`src/rtl/ofs_plat_prim_uid_arb_pkg.sv`:
```
`default_nettype none
// ============================================================================
// Module  : ofs_plat_prim_uid_arb_pkg
// Purpose : Shared types, default sizes and helpers for the UID arbiter.
//           The typedefs describe the default configuration. The top level
//           derives its own widths from its parameters, so a non-default
//           instance never depends on these typedefs.
// Revision: 1.0  initial release
// ============================================================================
package ofs_plat_prim_uid_arb_pkg;

    localparam int UID_ARB_N_PORTS         = 4;
    localparam int UID_ARB_N_ENTRIES       = 32;
    localparam int UID_ARB_MAX_OUTSTANDING = 8;

    localparam int UID_ARB_UID_W    = $clog2(UID_ARB_N_ENTRIES);
    localparam int UID_ARB_PORT_W   = $clog2(UID_ARB_N_PORTS);
    localparam int UID_ARB_CREDIT_W = $clog2(UID_ARB_MAX_OUTSTANDING + 1);

    typedef logic [UID_ARB_UID_W-1:0]    t_uid;
    typedef logic [UID_ARB_PORT_W-1:0]   t_port_idx;
    typedef logic [UID_ARB_CREDIT_W-1:0] t_credit;

    // Widest packed per-port vector that get_slice() can index.
    localparam int SLICE_VEC_W = 1024;

    // Return field 'idx' of a packed vector made of 'width'-bit fields.
    // Fields wider than 32 bits are not supported.
    function automatic logic [31:0] get_slice(input logic [SLICE_VEC_W-1:0] vec,
                                              input int unsigned            width,
                                              input int unsigned            idx);
        logic [SLICE_VEC_W-1:0] shifted;
        logic [31:0]            mask;
        shifted = vec >> (width * idx);
        mask    = (width >= 32) ? '1 : ((32'd1 << width) - 32'd1);
        return shifted[31:0] & mask;
    endfunction

endpackage
`default_nettype wire

```
`src/rtl/ofs_plat_prim_rr_arb.sv`:
```
`default_nettype none
// ============================================================================
// Module  : ofs_plat_prim_rr_arb
// Purpose : Round-robin arbiter. Picks one requester per cycle and returns a
//           one-hot grant. The search starts at the pointer. When en_i is
//           high and a grant is issued, the pointer moves to the port after
//           the winner.
// Ports   : clk, reset    clock, async active-high reset (pointer -> port 0)
//           req_i         request vector
//           en_i          allow the pointer to advance this cycle
//           gnt_o         one-hot grant (zero when no request)
//           gnt_idx_o     index of the granted port
//           gnt_any_o     any grant this cycle
// Revision: 1.0  initial release
// ============================================================================
module ofs_plat_prim_rr_arb #(
    parameter  int N_PORTS = 4,
    localparam int IDX_W   = $clog2(N_PORTS)
) (
    input  logic               clk,
    input  logic               reset,
    input  logic [N_PORTS-1:0] req_i,
    input  logic               en_i,
    output logic [N_PORTS-1:0] gnt_o,
    output logic [IDX_W-1:0]   gnt_idx_o,
    output logic               gnt_any_o
);

    logic [IDX_W-1:0] ptr_q;
    logic [IDX_W-1:0] ptr_d;

    always_comb begin
        int idx;
        idx       = 0;
        gnt_o     = '0;
        gnt_idx_o = '0;
        gnt_any_o = 1'b0;
        for (int i = 0; i < N_PORTS; i++) begin
            idx = (int'(ptr_q) + i) % N_PORTS;
            if (!gnt_any_o && req_i[IDX_W'(idx)]) begin
                gnt_any_o            = 1'b1;
                gnt_o[IDX_W'(idx)]   = 1'b1;
                gnt_idx_o            = IDX_W'(idx);
            end
        end
    end

    always_comb begin
        ptr_d = ptr_q;
        if (en_i && gnt_any_o) begin
            ptr_d = (gnt_idx_o == IDX_W'(N_PORTS - 1)) ? '0 : gnt_idx_o + 1'b1;
        end
    end

    always_ff @(posedge clk or posedge reset) begin
        if (reset) begin
            ptr_q <= '0;
        end else begin
            ptr_q <= ptr_d;
        end
    end

endmodule
`default_nettype wire

```
`src/rtl/ofs_plat_prim_uid_arb.sv`:
```
`default_nettype none
// ============================================================================
// Module  : ofs_plat_prim_uid_arb
// Purpose : Shares one UID allocator among N_PORTS requesters. Allocation and
//           free each use their own round-robin arbiter. A per-port
//           outstanding limit is enforced, and the owner of each UID is
//           recorded so the credit returns to the right port. Protocol
//           errors are flagged on err.
// Ports   : clk, reset      clock, async active-high reset
//           req_valid/ready per-port UID request / acceptance (comb)
//           grant_valid/uid registered UID delivery, 1 cycle after accept
//           free_valid/uid  per-port UID return (packed UID per port)
//           free_ready      free acceptance (comb)
//           alloc/ready/uid allocator consume handshake
//           free/free_uid_out registered release to the allocator
//           outstanding     packed per-port held count
//           err             sticky protocol error
// Revision: 1.0  initial release
// ============================================================================
module ofs_plat_prim_uid_arb
    import ofs_plat_prim_uid_arb_pkg::*;
#(
    parameter  int N_PORTS         = UID_ARB_N_PORTS,
    parameter  int N_ENTRIES       = UID_ARB_N_ENTRIES,
    parameter  int MAX_OUTSTANDING = UID_ARB_MAX_OUTSTANDING,
    localparam int UID_W           = $clog2(N_ENTRIES),
    localparam int PORT_W          = $clog2(N_PORTS),
    localparam int CNT_W           = $clog2(MAX_OUTSTANDING + 1)
) (
    input  logic                       clk,
    input  logic                       reset,
    input  logic [N_PORTS-1:0]         req_valid,
    output logic [N_PORTS-1:0]         req_ready,
    output logic [N_PORTS-1:0]         grant_valid,
    output logic [UID_W-1:0]           grant_uid,
    input  logic [N_PORTS-1:0]         free_valid,
    input  logic [N_PORTS*UID_W-1:0]   free_uid,
    output logic [N_PORTS-1:0]         free_ready,
    output logic                       alloc,
    input  logic                       alloc_ready,
    input  logic [UID_W-1:0]           alloc_uid,
    output logic                       free,
    output logic [UID_W-1:0]           free_uid_out,
    output logic [N_PORTS*CNT_W-1:0]   outstanding,
    output logic                       err
);

    localparam logic [CNT_W-1:0] MAX_CNT = CNT_W'(MAX_OUTSTANDING);

    logic [CNT_W-1:0]   cnt_q [N_PORTS];
    logic [N_ENTRIES-1:0] busy_q;
    logic [N_ENTRIES-1:0] busy_d;
    logic [PORT_W-1:0]  owner_q [N_ENTRIES];

    logic [N_PORTS-1:0] grant_valid_q;
    logic [UID_W-1:0]   grant_uid_q;
    logic               free_q;
    logic [UID_W-1:0]   free_uid_q;
    logic               err_q;

    logic [N_PORTS-1:0] elig;
    logic [N_PORTS-1:0] a_req, a_gnt, f_req, f_gnt;
    logic [PORT_W-1:0]  a_idx, f_idx;
    logic               a_any, f_any;
    logic [N_PORTS-1:0] cnt_inc, cnt_dec;

    logic [UID_W-1:0]   fr_uid;
    logic               fr_busy;
    logic [PORT_W-1:0]  fr_owner;
    logic               fr_err;
    logic               collide;

    // ------------------------------------------------------------------
    // Arbitration. Both request vectors are gated by reset so that the
    // combinational handshakes are also 0 while reset is asserted.
    // ------------------------------------------------------------------
    for (genvar p = 0; p < N_PORTS; p++) begin : g_elig
        assign elig[p] = req_valid[p] && (cnt_q[p] < MAX_CNT);
    end

    assign a_req = elig & {N_PORTS{alloc_ready & ~reset}};
    assign f_req = free_valid & {N_PORTS{~reset}};

    ofs_plat_prim_rr_arb #(.N_PORTS(N_PORTS)) u_alloc_arb (
        .clk       (clk),
        .reset     (reset),
        .req_i     (a_req),
        .en_i      (alloc_ready & ~reset),
        .gnt_o     (a_gnt),
        .gnt_idx_o (a_idx),
        .gnt_any_o (a_any)
    );

    ofs_plat_prim_rr_arb #(.N_PORTS(N_PORTS)) u_free_arb (
        .clk       (clk),
        .reset     (reset),
        .req_i     (f_req),
        .en_i      (~reset),
        .gnt_o     (f_gnt),
        .gnt_idx_o (f_idx),
        .gnt_any_o (f_any)
    );

    assign req_ready  = a_gnt;
    assign alloc      = a_any;
    assign free_ready = f_gnt;

    // ------------------------------------------------------------------
    // Free-path lookup. Owner and busy are read before this cycle's
    // update, so a colliding alloc does not hide the free's error.
    // ------------------------------------------------------------------
    assign fr_uid   = UID_W'(get_slice(SLICE_VEC_W'(free_uid), UID_W, 32'(f_idx)));
    assign fr_busy  = busy_q[fr_uid];
    assign fr_owner = owner_q[fr_uid];
    assign fr_err   = f_any && (!fr_busy || (fr_owner != f_idx));
    assign collide  = f_any && a_any && (fr_uid == alloc_uid);

    // The credit goes back to the recorded owner, not to the port that
    // freed the UID. A free of an idle UID returns no credit.
    for (genvar p = 0; p < N_PORTS; p++) begin : g_cnt
        assign cnt_inc[p] = a_gnt[p];
        assign cnt_dec[p] = f_any && fr_busy && (fr_owner == PORT_W'(p));
        assign outstanding[p*CNT_W +: CNT_W] = cnt_q[p];
    end

    // Clear first, then set, so an alloc wins a same-UID collision.
    always_comb begin
        busy_d = busy_q;
        if (f_any) busy_d[fr_uid]    = 1'b0;
        if (a_any) busy_d[alloc_uid] = 1'b1;
    end

    always_ff @(posedge clk or posedge reset) begin
        if (reset) begin
            for (int p = 0; p < N_PORTS; p++) cnt_q[p] <= '0;
            busy_q        <= '0;
            grant_valid_q <= '0;
            grant_uid_q   <= '0;
            free_q        <= 1'b0;
            free_uid_q    <= '0;
            err_q         <= 1'b0;
        end else begin
            for (int p = 0; p < N_PORTS; p++) begin
                case ({cnt_inc[p], cnt_dec[p]})
                    2'b10:   cnt_q[p] <= cnt_q[p] + 1'b1;
                    2'b01:   cnt_q[p] <= cnt_q[p] - 1'b1;
                    default: cnt_q[p] <= cnt_q[p];
                endcase
            end
            busy_q        <= busy_d;
            grant_valid_q <= a_gnt;
            grant_uid_q   <= a_any ? alloc_uid : '0;
            free_q        <= f_any;
            free_uid_q    <= f_any ? fr_uid : '0;
            if (fr_err || collide) err_q <= 1'b1;
        end
    end

    // The owner table needs no reset: it is only consulted for busy UIDs.
    always_ff @(posedge clk) begin
        if (a_any) owner_q[alloc_uid] <= a_idx;
    end

    assign grant_valid  = grant_valid_q;
    assign grant_uid    = grant_uid_q;
    assign free         = free_q;
    assign free_uid_out = free_uid_q;
    assign err          = err_q;

    // Credit counters must never wrap.
    for (genvar p = 0; p < N_PORTS; p++) begin : g_cnt_chk
        a_no_overflow : assert property (@(posedge clk) disable iff (reset)
            !(cnt_inc[p] && !cnt_dec[p] && (cnt_q[p] == MAX_CNT)));
        a_no_underflow : assert property (@(posedge clk) disable iff (reset)
            !(cnt_dec[p] && !cnt_inc[p] && (cnt_q[p] == '0)));
    end

endmodule
`default_nettype wire

```
`config.mk`:
```
export PLATFORM = asap7
export DESIGN_NAME = ofs_plat_prim_uid_arb
export DESIGN_NICKNAME = d
export VERILOG_FILES = /design/src/rtl/ofs_plat_prim_uid_arb_pkg.sv /design/src/rtl/ofs_plat_prim_rr_arb.sv /design/src/rtl/ofs_plat_prim_uid_arb.sv
export SDC_FILE = /design/constraint.sdc
export NUM_CORES = 1
export LEC_CHECK = 0
export BUFFER_PORTS_ARGS = -buffer_cell BUFx2_ASAP7_75t_R
export CAP_MARGIN = 10
export CORE_ASPECT_RATIO = 1.25
export CORE_UTILIZATION = 53
export CORNER = BC
export DETAILED_ROUTE_END_ITERATION = 8
export GPL_TIMING_DRIVEN = 0
export HOLD_SLACK_MARGIN = 8.0
export PLACE_DENSITY = 0.74
export SLEW_MARGIN = 20
export SYNTH_ARGS = -nofsm -noshare
export SYNTH_HDL_FRONTEND = slang
export SYNTH_SLANG_ARGS = --single-unit
```
`constraint.sdc`:
```
# times in ps, capacitances in fF
create_clock -name clk -period 555 [get_ports clk]
set_clock_uncertainty 10 [all_clocks]
set_input_delay 27.75 -clock clk [delete_from_list [all_inputs] [get_ports clk]]
set_output_delay 27.75 -clock clk [all_outputs]
set_load 2 [all_outputs]
```
==> flow_metrics.tcl <==
set metrics [dict create \
    ys_seq_elements 130 \
    cp_max_fo 10 \
    clock_sinks 130 \
    portBuffers 65 \
    num_io_pins 77 \
    dp_hpwl_um 2030 \
    grt_use_m4_pct 3.29 \
    fin_setup_tns_ps 0 \
    fmax_ghz 1.94 \
    endpoint_kind "flop" \
    outcome "completed" \
    post-place-ws_ps 45.5 \
    syn_inst 876 \
    htreeDepth 4 \
    clkLatencyLatePin_ps 64 \
    avgSynthCellArea_um2 0.134 \
    rsz0062_at_grt "no" \
    gr-usage-m2_pct 26.3 \
    setup_viol 0 \
    die_y_um 18.7 \
    vias 8903 \
    setup_slack_ps 39.4 \
    clock_power_share_pct 22.4 \
    via_per_inst 7.41 \
    post_cts_resized 0 \
    async_reset_ff_share_pct 50.8 \
    synth_cell_types 44 \
    cts.clk_slew.worst_paths_ps 11 \
    yosys_warnings 1 \
    min_path_type "in -> reg" \
    nNetsFinal 1107 \
    switching_share_pct 34.6 \
    r2r_cells 19 \
    top_usage_layer "M2" \
    grt_pass1_wl_um 4290 \
    required_ps 594 \
    hold_violations 0 \
    grt_overflow_total 0 \
    netlist_area_um2 118 \
    critical_path_class "reg -> reg" \
    finalCritPeriodShare_pct 92.9 \
    drive_above_1_share_pct 32.7 \
    relSlewSlack_pct 78.3 \
    die_w_um 15.3 \
    leakage_nw 80.4 \
    startpoint_type "flop" \
    drt-initial-drc-count 226 \
    drc 0 \
    maxCapViolCount 0 \
    combPwrFrac_pct 40.9 \
    place.gp.congestion 0.593 \
    switchingPower_w 0.000654 \
    ir_drop_mv 3.46 \
    power.sequential.fraction_pct 36.8 \
    cp.arrival_ps 554 \
    start_util_pct 53.8 \
    p_int_w 0.00124 \
    ant_nets 0 \
    grt_pass1_vias 8117 \
    root_buffer "BUFx4" \
    holdPathStages 5 \
    period_minus_slack_ps 516 \
    grt_start_max_net_pins 35 \
    synthFlopType "DFFASRHQNx1" \
    worst_pin_slew_ps 69.3 \
    final_cells 1201 \
    numCtsBuffers 17 \
    wirelength_um 2780 \
    diodes 0 \
    place_inst 1135 \
    drtPass1Iterations 4 \
    wl_m2_um 958 \
    core-area_um2 219 \
    slew_violations 0 \
    cts_tree "done" \
    die_area_um2 286 \
    wl_m3_um 1440 \
    avgRoutedWirePerCell_um 2.32 \
    route.m4.wl_um 291 \
    p_per_area_nw_per_um2 13700 \
    synth_seq_area_share_pct 37.1 \
    clk_path_buf_depth 2 \
    grt_usage_pct 12.1 \
    area_delta_synth_final_pct 17.2 \
    m3_usage_pct 25.7 \
    rows 61 \
]
==> worst paths after layout <==
kind | startpoint | endpoint | slack (ps)
max | u_free_arb.ptr_q[0] | outstanding[15] | 39
min | free_uid[18] | free_uid_out[3] | 10
max reg2reg | u_free_arb.ptr_q[0] | outstanding[15] | 39
min reg2reg | outstanding[3] | outstanding[3] | 32
max in group asynchronous | reset | busy_q[29] | 455
min in group asynchronous | reset | free_uid_out[2] | 18
==> layout make-up <==
type | count | area, um^2
Buffer | 64 | 5.57
Timing Repair Buffer | 101 | 7.86
Multi-Input combinational cell | 613 | 65.4
Fill cell | 1190 | 80.9
Tie cell | 72 | 3.15
Sequential cell | 130 | 43.7
Tap cell | 122 | 3.56
Inverter | 67 | 2.95
Clock buffer | 26 | 5.31
Clock inverter | 6 | 0.437
==> state kept, by name, indices dropped and copies added (netlist names) <==
name and cells:
u_free_arb.ptr_q 2, free_uid_out 5, grant_valid 2, busy_q 32
err 1, grant_uid 5, free 1, owner_q 64
outstanding 16, u_alloc_arb.ptr_q 2
==> cell usage in the layout (no fill, tap or decap), types with 5 or more instances in the layout <==
cell type,n
BUFx2,142
AO21x1,83
INVx1,66
DFFASRHQNx1,66
TIEHIx1,66
DFFHQNx1,64
NOR2x1,63
AND3x1,63
NAND2x1,51
AOI21x1,44
AND2x2,41
OA21x2,39
OR3x1,27
OR2x2,27
OR4x1,23
AND4x1,21
OAI21x1,17
BUFx10,16
XNOR2x2,15
BUFx3,11
OR5x1,10
BUFx6f,9
OA31x2,9
AOI211x1,8
OAI22x1,7
AO211x2,7
AND5x1,7
TIELOx1,6
INVx3,6
AO32x1,5
AOI22x1,5
BUFx4f,5
AO31x2,5
XNOR2x1,5
FAx1,5
==> cells by family (layout without fill, tap and decap cells) <==
logic type | Yosys count | count (layout) | synth area share (%)
other cells | 2 | 72 | 0.0744
buf+inv | 131 | 264 | 7.23
simple gates | 348 | 348 | 27.8
fa+ha+maj | 5 | 5 | 0.868
xor+xnor | 20 | 20 | 2.79
flops | 130 | 130 | 37.1
compound gates | 240 | 240 | 24.1
==> repair_timing <==
| action | CTS | global route |
|---|---|---|
| setup buffers | 0 | 0 |
| hold buffers | 34 | 0 |
| endpoints found under the hold margin | 34 | 0 |
==> layer usage <==
metal / vias to the layer above / part of all wire, %
M6: 0 / 0
M5: 0 / 3.2
M2: 4856 / 34
M4: 86 / 10
M1: 3341 / -
M7: - / 0
M3: 620 / 52
==> stage by stage <==
stage	utilization [%]	hold slack (ps)	total power (W)	area [um^2]
floorplan	-	20.0	0.00134	121
global placement	59.0	31.6	0.00145	129
detailed placement	59.3	31.7	0.00146	130
CTS	63.0	9.19	0.00189	138
global route	63.0	9.06	0.00194	138
finish	63.0	9.83	0.00189	138
==> worst max-delay path, stage by stage (launching register included) <==
cell         delay, ps
DFFASRHQNx1         42
BUFx6f              19
AND2x4              16
AO32x1              26
OR3x1               24
OR3x1               27
BUFx6f              18
AO211x2             27
NAND2x2             18
BUFx2               34
AOI211x1            25
OAI21x1             15
AND5x1              40
AOI21x1             21
AND3x1              15
BUFx2               20
FAx1                24
FAx1                20
OR4x1               28
XNOR2x2             21
==> power by group through the flow <==
stage          registers (W)  clock network (W)  logic (W)
2_1_floorplan       0.000690                  0   0.000649
3_3_place_gp        0.000705                  0   0.000750
3_5_place_dp        0.000703                  0   0.000759
4_1_cts             0.000695           0.000422   0.000769
5_1_grt             0.000703           0.000434   0.000802
6_report            0.000695           0.000423   0.000773
==> cell usage after synthesis (all sizes together) (2+ instances only) <==
| cell type | count | area [um^2] |
|---|---|---|
| AND2 | 43 | 3.88 |
| AND3 | 64 | 5.72 |
| AND4 | 23 | 2.38 |
| AND5 | 7 | 0.816 |
| AO21 | 83 | 7.26 |
| AO211 | 7 | 1.63 |
| AO22 | 4 | 0.525 |
| AO221 | 2 | 0.292 |
| AO31 | 5 | 1.17 |
| AO32 | 5 | 0.583 |
| AOI21 | 44 | 5.13 |
| AOI211 | 8 | 1.40 |
| AOI22 | 5 | 0.729 |
| BUF | 64 | 5.57 |
| DFFASRHQN | 66 | 25.0 |
| DFFHQN | 64 | 18.7 |
| FA | 5 | 1.02 |
| INV | 67 | 2.93 |
| NAND2 | 52 | 4.61 |
| NAND3 | 5 | 0.933 |
| NOR2 | 63 | 5.51 |
| NOR3 | 4 | 0.642 |
| OA21 | 39 | 3.98 |
| OA211 | 2 | 0.233 |
| OA22 | 3 | 0.437 |
| OA31 | 9 | 1.97 |
| OAI21 | 17 | 1.98 |
| OAI22 | 7 | 1.02 |
| OR2 | 27 | 2.36 |
| OR3 | 27 | 2.36 |
| OR4 | 23 | 2.35 |
| OR5 | 10 | 1.17 |
| XNOR2 | 20 | 3.28 |
No activity file was read; power rests on OpenSTA's default activity.
